[src/rtl/controlador_banco_if.sv]
// Bus bundle for controlador_banco: command strobe, LOAD/DUMP streams,
// register-bank ports and status. The controller takes the master view;
// the environment (host, stream endpoints and bank) takes the slave view.
interface controlador_banco_if #(
  parameter int unsigned ANCHO     = 16,
  parameter int unsigned NREG_LOG2 = 3
);
  logic                 cmd_start;
  logic                 cmd_op;
  logic [NREG_LOG2-1:0] cmd_base;
  logic [NREG_LOG2:0]   cmd_count;
  logic [ANCHO-1:0]     in_data;
  logic                 in_valid;
  logic                 in_ready;
  logic [ANCHO-1:0]     out_data;
  logic                 out_valid;
  logic                 out_ready;
  logic [NREG_LOG2-1:0] w_addr;
  logic                 en_addr;
  logic [ANCHO-1:0]     d;
  logic [NREG_LOG2-1:0] SEL;
  logic [ANCHO-1:0]     R;
  logic                 busy;
  logic                 done;
  logic [ANCHO-1:0]     checksum;

  modport master (
    input  cmd_start, cmd_op, cmd_base, cmd_count,
    input  in_data, in_valid, out_ready, R,
    output in_ready, out_data, out_valid,
    output w_addr, en_addr, d, SEL,
    output busy, done, checksum
  );

  modport slave (
    output cmd_start, cmd_op, cmd_base, cmd_count,
    output in_data, in_valid, out_ready, R,
    input  in_ready, out_data, out_valid,
    input  w_addr, en_addr, d, SEL,
    input  busy, done, checksum
  );
endinterface

[src/rtl/controlador_banco.sv]
// controlador_banco: sequencer driving an 8x16 register bank.
// LOAD streams words into consecutive registers, DUMP streams consecutive
// registers out; addresses wrap modulo the register count.
// Optional build macro CONTROLADOR_BANCO_CHECKSUM_EN enables a running
// 16-bit sum of the words moved by the current command; otherwise checksum
// is tied to zero.
module controlador_banco #(
  parameter int unsigned ANCHO     = 16,
  parameter int unsigned NREG_LOG2 = 3
) (
  input  logic                clk,
  input  logic                reset,
  controlador_banco_if.master bus
);

  localparam int unsigned NREG = 1 << NREG_LOG2;

  typedef enum logic [1:0] {
    S_IDLE,
    S_LOAD,
    S_DUMP,
    S_FIN
  } estado_t;

  estado_t              r_state, w_state_next;
  logic [NREG_LOG2-1:0] r_ptr, w_ptr_next;
  logic [NREG_LOG2:0]   r_rem, w_rem_next;
  logic [ANCHO-1:0]     r_out_data, w_out_data_next;
  logic                 r_out_valid, w_out_valid_next;

  logic [NREG_LOG2:0]   w_count_eff;
  logic                 w_accept;
  logic                 w_in_hs;
  logic                 w_out_hs;
  logic                 w_dump_load;

  // Effective word count: 0 and anything above the bank size mean a full pass
  always_comb begin
    w_count_eff = bus.cmd_count;
    if ((bus.cmd_count == '0) || (bus.cmd_count > (NREG_LOG2+1)'(NREG)))
      w_count_eff = (NREG_LOG2+1)'(NREG);
  end

  // Handshake and bank-port decode from the current state
  always_comb begin
    w_accept    = (r_state == S_IDLE) && bus.cmd_start;
    w_in_hs     = (r_state == S_LOAD) && bus.in_valid;
    w_out_hs    = r_out_valid && bus.out_ready;
    w_dump_load = (r_state == S_DUMP) && (!r_out_valid || bus.out_ready) && (r_rem != '0);
  end

  assign bus.in_ready  = (r_state == S_LOAD);
  assign bus.en_addr   = w_in_hs;
  assign bus.w_addr    = r_ptr;
  assign bus.d         = (r_state == S_LOAD) ? bus.in_data : '0;
  assign bus.SEL       = r_ptr;
  assign bus.out_data  = r_out_data;
  assign bus.out_valid = r_out_valid;
  assign bus.busy      = (r_state != S_IDLE);
  assign bus.done      = (r_state == S_FIN);

  // Next-state, pointer, remaining count and output-register logic
  always_comb begin
    w_state_next     = r_state;
    w_ptr_next       = r_ptr;
    w_rem_next       = r_rem;
    w_out_data_next  = r_out_data;
    w_out_valid_next = r_out_valid;
    unique case (r_state)
      S_IDLE: begin
        if (w_accept) begin
          w_ptr_next   = bus.cmd_base;
          w_rem_next   = w_count_eff;
          w_state_next = bus.cmd_op ? S_DUMP : S_LOAD;
        end
      end
      S_LOAD: begin
        if (w_in_hs) begin
          w_ptr_next = r_ptr + 1'b1;
          w_rem_next = r_rem - 1'b1;
          if (r_rem == (NREG_LOG2+1)'(1))
            w_state_next = S_FIN;
        end
      end
      S_DUMP: begin
        // A fresh word is loaded whenever the output slot is free or being
        // drained; only once all words are fetched does a drain end the pass.
        if (w_dump_load) begin
          w_out_data_next  = bus.R;
          w_out_valid_next = 1'b1;
          w_ptr_next       = r_ptr + 1'b1;
          w_rem_next       = r_rem - 1'b1;
        end else if (w_out_hs) begin
          w_out_valid_next = 1'b0;
          w_state_next     = S_FIN;
        end
      end
      S_FIN: begin
        w_state_next = S_IDLE;
      end
      default: begin
        w_state_next = S_IDLE;
      end
    endcase
  end

  // State and datapath registers
  always_ff @(posedge clk) begin
    if (reset) begin
      r_state     <= S_IDLE;
      r_ptr       <= '0;
      r_rem       <= '0;
      r_out_data  <= '0;
      r_out_valid <= 1'b0;
    end else begin
      r_state     <= w_state_next;
      r_ptr       <= w_ptr_next;
      r_rem       <= w_rem_next;
      r_out_data  <= w_out_data_next;
      r_out_valid <= w_out_valid_next;
    end
  end

`ifdef CONTROLADOR_BANCO_CHECKSUM_EN
  logic [ANCHO-1:0] r_checksum;

  // Running sum of transferred words, cleared when a command is accepted
  always_ff @(posedge clk) begin
    if (reset)
      r_checksum <= '0;
    else if (w_accept)
      r_checksum <= '0;
    else if (w_in_hs)
      r_checksum <= r_checksum + bus.in_data;
    else if ((r_state == S_DUMP) && w_out_hs)
      r_checksum <= r_checksum + r_out_data;
  end

  assign bus.checksum = r_checksum;
`else
  assign bus.checksum = '0;
`endif

endmodule

[src/flat_wrapper.sv]
// flat-port wrapper written by rule: the top's interface ports become plain ports
module controlador_banco_flat 
#(
  parameter int unsigned ANCHO     = 16,
  parameter int unsigned NREG_LOG2 = 3
)
  (clk, reset, bus_cmd_start, bus_cmd_op, bus_cmd_base, bus_cmd_count, bus_in_data, bus_in_valid, bus_out_ready, bus_R, bus_in_ready, bus_out_data, bus_out_valid, bus_w_addr, bus_en_addr, bus_d, bus_SEL, bus_busy, bus_done, bus_checksum);
  controlador_banco_if #(.ANCHO(ANCHO), .NREG_LOG2(NREG_LOG2)) bus_i ();
  input  logic clk;
  input  logic reset;
  input wire logic [$bits(bus_i.cmd_start)-1:0] bus_cmd_start;
  input wire logic [$bits(bus_i.cmd_op)-1:0] bus_cmd_op;
  input wire logic [$bits(bus_i.cmd_base)-1:0] bus_cmd_base;
  input wire logic [$bits(bus_i.cmd_count)-1:0] bus_cmd_count;
  input wire logic [$bits(bus_i.in_data)-1:0] bus_in_data;
  input wire logic [$bits(bus_i.in_valid)-1:0] bus_in_valid;
  input wire logic [$bits(bus_i.out_ready)-1:0] bus_out_ready;
  input wire logic [$bits(bus_i.R)-1:0] bus_R;
  output wire logic [$bits(bus_i.in_ready)-1:0] bus_in_ready;
  output wire logic [$bits(bus_i.out_data)-1:0] bus_out_data;
  output wire logic [$bits(bus_i.out_valid)-1:0] bus_out_valid;
  output wire logic [$bits(bus_i.w_addr)-1:0] bus_w_addr;
  output wire logic [$bits(bus_i.en_addr)-1:0] bus_en_addr;
  output wire logic [$bits(bus_i.d)-1:0] bus_d;
  output wire logic [$bits(bus_i.SEL)-1:0] bus_SEL;
  output wire logic [$bits(bus_i.busy)-1:0] bus_busy;
  output wire logic [$bits(bus_i.done)-1:0] bus_done;
  output wire logic [$bits(bus_i.checksum)-1:0] bus_checksum;
  assign bus_i.cmd_start = bus_cmd_start;
  assign bus_i.cmd_op = bus_cmd_op;
  assign bus_i.cmd_base = bus_cmd_base;
  assign bus_i.cmd_count = bus_cmd_count;
  assign bus_i.in_data = bus_in_data;
  assign bus_i.in_valid = bus_in_valid;
  assign bus_i.out_ready = bus_out_ready;
  assign bus_i.R = bus_R;
  assign bus_in_ready = bus_i.in_ready;
  assign bus_out_data = bus_i.out_data;
  assign bus_out_valid = bus_i.out_valid;
  assign bus_w_addr = bus_i.w_addr;
  assign bus_en_addr = bus_i.en_addr;
  assign bus_d = bus_i.d;
  assign bus_SEL = bus_i.SEL;
  assign bus_busy = bus_i.busy;
  assign bus_done = bus_i.done;
  assign bus_checksum = bus_i.checksum;
  controlador_banco #(.ANCHO(ANCHO), .NREG_LOG2(NREG_LOG2)) u_core (.clk(clk), .reset(reset), .bus(bus_i));
endmodule
[config.mk]
export PLATFORM = ihp-sg13g2
export DESIGN_NAME = controlador_banco_flat
export DESIGN_NICKNAME = d
export VERILOG_FILES = /design/src/rtl/controlador_banco_if.sv /design/src/rtl/controlador_banco.sv /design/src/flat_wrapper.sv
export SDC_FILE = /design/constraint.sdc
export NUM_CORES = 1
export LEC_CHECK = 0
export ABC_CLOCK_PERIOD_IN_PS = 1600
export BUFFER_PORTS_ARGS = -buffer_cell sg13g2_buf_4
export CAP_MARGIN = 15
export CORE_UTILIZATION = 44
export DETAILED_ROUTE_END_ITERATION = 8
export PLACE_DENSITY = 0.79
export SLEW_MARGIN = 20
export SYNTH_ARGS = -nofsm -noshare
export SYNTH_HDL_FRONTEND = slang
export SYNTH_SLANG_ARGS = --single-unit
[constraint.sdc]
create_clock -name clk -period 1.6 [get_ports clk]
set_clock_uncertainty 0.2 [all_clocks]
set_input_delay 0.32 -clock clk [delete_from_list [all_inputs] [get_ports clk]]
set_output_delay 0.32 -clock clk [all_outputs]
set_load 0.02 [all_outputs]
; ---- After elaboration in Yosys (flattened, before gate mapping)
; Index checks and enable logic that the tools add are counted.
; W data, S select, Z words.
[word_totals]
romBits = 0
n_memories = 0
ff_bits = 26
ram_bits = 0
out_inout_bits = 59
latchBits = 0
elab_cells = 55
[classes]
n_reduce_logical = 18
div = 0
eq_ne = 10
multipliers = 0
bitwise_logic = 0
magnitude_cmp = 1
shifts = 0
n_addsub = 2
n_mux = 19
[op_table]
columns = operator, count
row1 = $mux W16, 1
row2 = $mux W4, 4
row3 = $mux W2, 6
row4 = $pmux W4 S3, 1
row5 = $ne A2 B1 Y1 const B, 5
row6 = $mux W3, 3
row7 = $pmux W3 S3, 1
row8 = $pmux W2 S4, 1
row9 = $logic_and A1 B1 Y1, 5
row10 = $reduce_and A5 Y1, 1
row11 = $eq A2 B2 Y1 const B, 2
row12 = $eq A4 B1 Y1 const B, 1
row13 = $gt A4 B4 Y1 const B, 1
row14 = $logic_not A4 Y1, 1
row15 = $reduce_and A2 Y1, 2
row16 = $reduce_and A4 Y1, 1
row17 = $reduce_bool A2 Y1, 2
row18 = $reduce_bool A4 Y1, 1
row19 = $sub A4 B1 Y4 const B, 1
row20 = $add A3 B1 Y3 const B, 1
row21 = $reduce_bool A3 Y1, 1
row22 = $eq A2 B1 Y1 const B, 1
row23 = $logic_not A2 Y1, 1
row24 = $logic_or A1 B1 Y1, 2
row25 = 3 further kinds, 4

; ---- Depth between registers and ports, before layout
; Gate-level depths: netlist of run 1.
[logic_depth]
word_depth = 6
depth_mapped = 7

; ---- Least setup slack after synthesis of run 1
; Ideal clock, no wire load.
[synth_timing]
path_kind = reg-to-output
from = register u_core.r_state[0]
to = output port bus_d[0]
stages_incl_launch_ff = 6
n_path_buf = 2
t_arrival_ns = 0.867
slack_ns = 0.213
required_ns = 1.080
cell_sequence = dfrbpq_1 buf_8 inv_1 nor2_1 buf_1 and2_1
[synth_via]
elab_chain_len = 2
[synth_rtl]
columns = item, line
row1 = from (decl), controlador_banco.sv:25  ; estado_t r_state, w_state_next;
row2 = from (signal assigned), controlador_banco.sv:116  ; r_state <= w_state_next;
row3 = $eq A2 B1 Y1, -
row4 = net bus_in_ready, flat_wrapper.sv:19  ; output wire logic [$bits(bus_i.in_ready)-1:0] bus_in_ready;
row5 = $mux W16, controlador_banco.sv:55  ; assign bus.d = (r_state == S_LOAD) ? bus.in_data : '0;
row6 = to (decl), flat_wrapper.sv:24  ; output wire logic [$bits(bus_i.d)-1:0] bus_d;
; The timed path passes the listed nets, and every way through them passes these cells.

; ---- Worst setup path after layout of run 1
[layout_timing]
from = register u_core.r_state[0]
to = output port bus_d[8]
[layout_via]
elab_chain_len = 2
[layout_rtl]
columns = item, line
row1 = $eq A2 B1 Y1, controlador_banco.sv:55
row2 = $mux W16, controlador_banco.sv:55
; No other way between the ends.

==> flow_metrics.tcl, run 1 <==
set metrics [dict create \
    status "completed" \
    drc 0 \
    postSynthCellCount 202 \
    diodes 0 \
    min_to "u_core.bus.SEL[0]$_SDFFE_PP0P_" \
    core_area_sq_mm 0.00644 \
    crit_path_start "u_core.r_state[0]$_SDFFE_PP0P_" \
    synth_area_per_cell_sq_um 14.5 \
    yosys_register_bits 26 \
    final.setup.tns_ps 0 \
    place_congestion 0.600 \
    drt_first_pass_iters 4 \
    regToRegEndpoint "u_core.r_rem[1]$_SDFFE_PP0P_" \
    hold_viol 0 \
    hold_class "input pin to register" \
    num_vias 1577 \
    metal2_length_mm 3.47 \
    drt_iter0_drc 69 \
    cts_tree "built" \
    p_leak_uw 0.157 \
    final_util 0.688 \
    maxCapViolCount 0 \
    ys.flop_type "dfrbpq_1" \
    crit_path_start_kind "register" \
    grt_max_degree 9 \
    hold_depth 2 \
    clockRootBuffer "buf_4" \
    post-route-period-util 0.920 \
    syn_to_final_growth_pct 51.7 \
    die_area_sq_mm 0.0136 \
    synth_area_sq_mm 0.00292 \
    tap_cells 0 \
    die_w_microns 116 \
    grt_use_total 0.0712 \
    slew_viol_final 0 \
    clockBufferDepth 2 \
    cellPowerDensity_mw_per_mm2 375 \
    wirelength_mm 6.95 \
    fin_nets 371 \
    clk_latency_ps 200 \
    irDropWorstVdd_mv 2.76 \
    overflow 0 \
    min_from "reset" \
    io_pins 104 \
    tightestPinTransition_ps 352 \
    via_per_inst 4.84 \
    crit_required_ps 1080 \
    wl_per_cell_microns 21.3 \
    ys_warn_count 1 \
    std_cell_rows 21 \
    clk_pin_slew_ps 50 \
    initial_core_util 0.453 \
    reg2reg_depth 5 \
    layout_commonest_cell "buf_4" \
    setup_viol 0 \
    r2r_slack_ps 160 \
    grt_pass1_wl_mm 10.8 \
    antenna_found_initial 0 \
    fmax_mhz 679 \
    rsz0062_at_grt "no" \
    die_y_microns 116 \
    io_buffers 87 \
    arrival_ps 950 \
    cts_buffers 5 \
    r2r_start "u_core.r_state[1]$_SDFFE_PP0P_" \
    ys_seq_area_frac 0.436 \
    drv_fanout 0 \
    cts_htree_levels 2 \
    ys_types 29 \
    routed-wl-metal3_mm 3.42 \
    layout_min_cycle_time_ps 1470 \
    path_class "register to output pin" \
    end_kind "output pin" \
    hpwl_mm 5.96 \
    wl_metal4_microns 60 \
    clkSinkCount 26 \
    slew_headroom 0.860 \
    crit_fanout 7 \
    first_global_vias 1659 \
    holdBufCountCts 0 \
    final_cell_mix "buf_4, nand2_1, tiehi" \
    ant_nets 0 \
    drive_gt1_frac 0.307 \
]
==> layer usage <==
metal,up-vias,GRT usage,share of wire
Metal1,884,-,-
Metal4,0,0,0.0086
Metal5,-,0,0
Metal3,12,0.124,0.49
Metal2,681,0.166,0.50
==> cell usage after synthesis, types with 2 or more instances <==
| library cell | count | share of area |
|---|---|---|
| and2_1 | 17 | 0.053 |
| inv_1 | 5 | 0.0093 |
| nand2_1 | 43 | 0.11 |
| a21oi_1 | 18 | 0.056 |
| a221oi_1 | 8 | 0.040 |
| o21ai_1 | 10 | 0.031 |
| dfrbpq_1 | 26 | 0.44 |
| a22oi_1 | 2 | 0.0074 |
| buf_2 | 3 | 0.0093 |
| a21o_1 | 7 | 0.030 |
| buf_1 | 23 | 0.057 |
| buf_8 | 3 | 0.024 |
| nand2b_1 | 5 | 0.016 |
| nor3_1 | 3 | 0.0093 |
| nand3b_1 | 3 | 0.013 |
| nor2_1 | 6 | 0.015 |
| nor4_1 | 2 | 0.0075 |
| nor2b_1 | 6 | 0.019 |
| or3_1 | 2 | 0.0087 |
==> worst max-delay path, stage by stage, from the launching register on <==
cell	delay [ps]
dfrbpq_2	220
inv_1	70
nor2_2	120
buf_2	140
and2_1	100
buf_4	100
==> kinds of logic (layout without fill, tap and decap cells) <==
| family | Yosys count | count (layout) | share of synthesized area |
|---|---|---|---|
| flops | 26 | 26 | 0.436 |
| buf+inv | 36 | 120 | 0.121 |
| simple gates | 91 | 91 | 0.264 |
| xor+xnor | 2 | 2 | 0.00994 |
| compound gates | 45 | 45 | 0.165 |
| other cells | 2 | 42 | 0.00497 |
==> report_power, final <==
part / internal [uW] / switching (uW)
clock network: 119 / 143
logic: 214 / 210
registers: 942 / 30.4
total: 1280 / 384
==> per-stage QoR <==
step / hold slack [ps] / area [sq um] / std cells / worst slack (ps) / power, uW
after floorplan: 135 / 3210 / 242 / 213 / 1230
after global placement: 90.0 / 4310 / 315 / 173 / 1400
after detailed placement: 93.1 / 4310 / 315 / 166 / 1400
after CTS: 60.7 / 4400 / 322 / 33.3 / 1670
after global routing: 56.1 / 4430 / 326 / 29.8 / 1740
final: 71.6 / 4430 / 326 / 128 / 1660
==> repair_timing <==
item                       CTS  global route
pin swaps                    0             1
setup buffers                0             4
gates resized for setup      1             2
setup endpoints to repair   11            11
==> registers in the layout (all words and copies together), names as in the netlist <==
signal	cells
u_core.bus.SEL	3
u_core.bus.out_data	16
u_core.r_state	2
u_core.r_rem	4
u_core.bus.out_valid	1
==> worst max path at each step <==
stage | to | slack, ps
6_report | bus_d[8] | 130
2_1_floorplan | bus_d[0] | 210
5_1_grt | bus_d[8] | 30
4_1_cts | bus_d[3] | 30
3_5_place_dp | bus_d[3] | 170
3_3_place_gp | bus_d[5] | 170
==> final cells by class <==
cell class	count	area (sq um)
Clock inverter	2	10.9
Timing Repair Buffer	108	1460
Inverter	5	27.2
Fill cell	328	2010
Tie cell	42	305
Clock buffer	5	72.6
Multi-Input combinational cell	138	1280
Sequential cell	26	1280
No activity file was read; power rests on OpenSTA's default activity.
==> inputs of run 2 (changes only) <==
Settings changed: CELL_PAD_IN_SITES_DETAIL_PLACEMENT set to 1, CELL_PAD_IN_SITES_GLOBAL_PLACEMENT set to 1, CORE_UTILIZATION 44 to 33, PLACE_DENSITY 0.79 to unset, PLACE_DENSITY_LB_ADDON set to 0.1.
==> flow_metrics.tcl, run 2 (same netlist as run 1, synthesis figures left out) <==
set metrics [dict create \
    slew_viol_final 0 \
    antenna_found_initial 0 \
    fmax_mhz 688 \
    die_area_sq_mm 0.0167 \
    crit_required_ps 1080 \
    layout_commonest_cell "buf_4" \
    io_buffers 87 \
    drt_first_pass_iters 4 \
    die_w_microns 129 \
    grt_max_degree 9 \
    finish.instance_area_sq_mm 0.00441 \
    final.setup.tns_ps 0 \
    setup_slack_ps 145 \
    maxCapViolCount 0 \
    final_cell_mix "buf_4, nand2_1, tiehi" \
    crit_fanout 8 \
    ant_nets 0 \
    overflow 0 \
    clk_pin_slew_ps 50 \
    p_leak_uw 0.252 \
    arrival_ps 930 \
    layout_min_cycle_time_ps 1450 \
    cts_htree_levels 2 \
    irDropWorstVdd_mv 2.81 \
    drive_gt1_frac 0.299 \
    drt_iter0_drc 41 \
    tightestPinTransition_ps 237 \
    hold_viol 0 \
    setup_viol 0 \
    path_class "register to output pin" \
    rsz0062_at_grt "no" \
    diodes 0 \
    place_area_sq_mm 0.00432 \
    grt_use_total 0.0639 \
    path_cells "inv_1 > nor2_2 > buf_1 > and2_1 > buf_4" \
    post-route-period-util 0.909 \
    grt_pass1_wl_mm 11.7 \
    cpMaxStageDelayCell "dfrbpq_2" \
    cts_tree "built" \
    whs_ps 64.3 \
    slew_headroom 0.905 \
    hold_depth 2 \
    cellPowerDensity_mw_per_mm2 378 \
    io_pins 104 \
    num_vias 1581 \
    status "completed" \
    min_to "u_core.bus.out_data[4]$_SDFFE_PP0P_" \
    cp_top_family "buffers and inverters" \
    cts_buffers 5 \
    power_uw 1670 \
    regToRegEndpoint "u_core.bus.out_data[13]$_SDFFE_PP0P_" \
    min_from "reset" \
    clockBufferDepth 2 \
    tap_cells 0 \
    syn_to_final_growth_pct 51.0 \
    drv_fanout 0 \
    hold_class "input pin to register" \
    crit_path_start_kind "register" \
    wirelength_mm 7.77 \
    initial_core_util 0.344 \
    drc 0 \
    die_y_microns 129 \
    cpPeakStageDelay_ps 240 \
    place_congestion 0.523 \
    nFillCells 626 \
    clockRootBuffer "buf_4" \
    crit_cells 5 \
    reg2reg_depth 5 \
    fin_nets 373 \
    clkSinkCount 26 \
    core_area_sq_mm 0.00849 \
    wl_per_cell_microns 23.7 \
    cp_num_buf_inv 3 \
    std_cell_rows 24 \
    hpwl_mm 6.69 \
    first_global_vias 1766 \
    via_per_inst 4.82 \
    pre_cts_slack_ps 159 \
    post_cts.repair.setup_buffers 0 \
    largest_register_ffs 16 \
    end_kind "output pin" \
    clk_latency_ps 200 \
    r2r_start "u_core.r_state[1]$_SDFFE_PP0P_" \
    r2r_slack_ps 200 \
]
[run 2: cell types whose count changed in the layout (fill, tap and decap cells not counted), sizes merged]
cell and delta:
buf +2
[run 2: worst max-delay path by stage]
stage | end | slack (ps) | start
3_5_place_dp | u_core.bus.out_data[13]$_SDFFE_PP0P_ | 160 | u_core.r_state[1]$_SDFFE_PP0P_
6_report | bus_d[7] | 150 | u_core.r_state[0]$_SDFFE_PP0P_
2_1_floorplan | bus_d[0] | 210 | u_core.r_state[0]$_SDFFE_PP0P_
5_1_grt | bus_d[5] | 30 | u_core.r_state[0]$_SDFFE_PP0P_
3_3_place_gp | u_core.bus.out_data[9]$_SDFFE_PP0P_ | 200 | u_core.r_state[1]$_SDFFE_PP0P_
4_1_cts | bus_d[8] | 40 | u_core.r_state[0]$_SDFFE_PP0P_
[run 2: routing by layer]
| layer | GRT usage | routed length [microns] | share of wire |
|---|---|---|---|
| Metal2 | 0.165 | 4450 | 0.57 |
| Metal3 | 0.0987 | 3310 | 0.43 |
| Metal4 | 0 | 11 | 0.0014 |
| Metal5 | 0 | 0 | 0 |
[run 2: layout make-up]
class	count	area (sq um)	share of cell area
clock inverters	2	10.9	0.00247
repair buffers	110	1440	0.326
tie cells	42	305	0.0691
inverters	5	27.2	0.00617
multi-input cells	138	1280	0.291
flip-flops and latches	26	1280	0.289
clock buffers	5	72.6	0.0165
[run 2: timing repair]
item,CTS,global route
hold endpoints to repair,0,0
setup endpoints to repair,13,13
gates resized for setup,1,4
hold buffers,0,0
pin swaps,0,0
[run 2: per-stage QoR]
| stage | util | instances |
|---|---|---|
| after CTS | 0.518 | 328 |
| after global placement | 0.508 | 321 |
| after global routing | 0.519 | 328 |
| after floorplan | - | 242 |
| final | 0.519 | 328 |
| after detailed placement | 0.508 | 321 |
[run 2: power by group]
| group | total [uW] | switching [uW] | internal (uW) |
|---|---|---|---|
| Combinational | 428 | 217 | 211 |
| Clock | 268 | 148 | 120 |
| Sequential | 969 | 27.9 | 941 |
| Total | 1670 | 394 | 1270 |
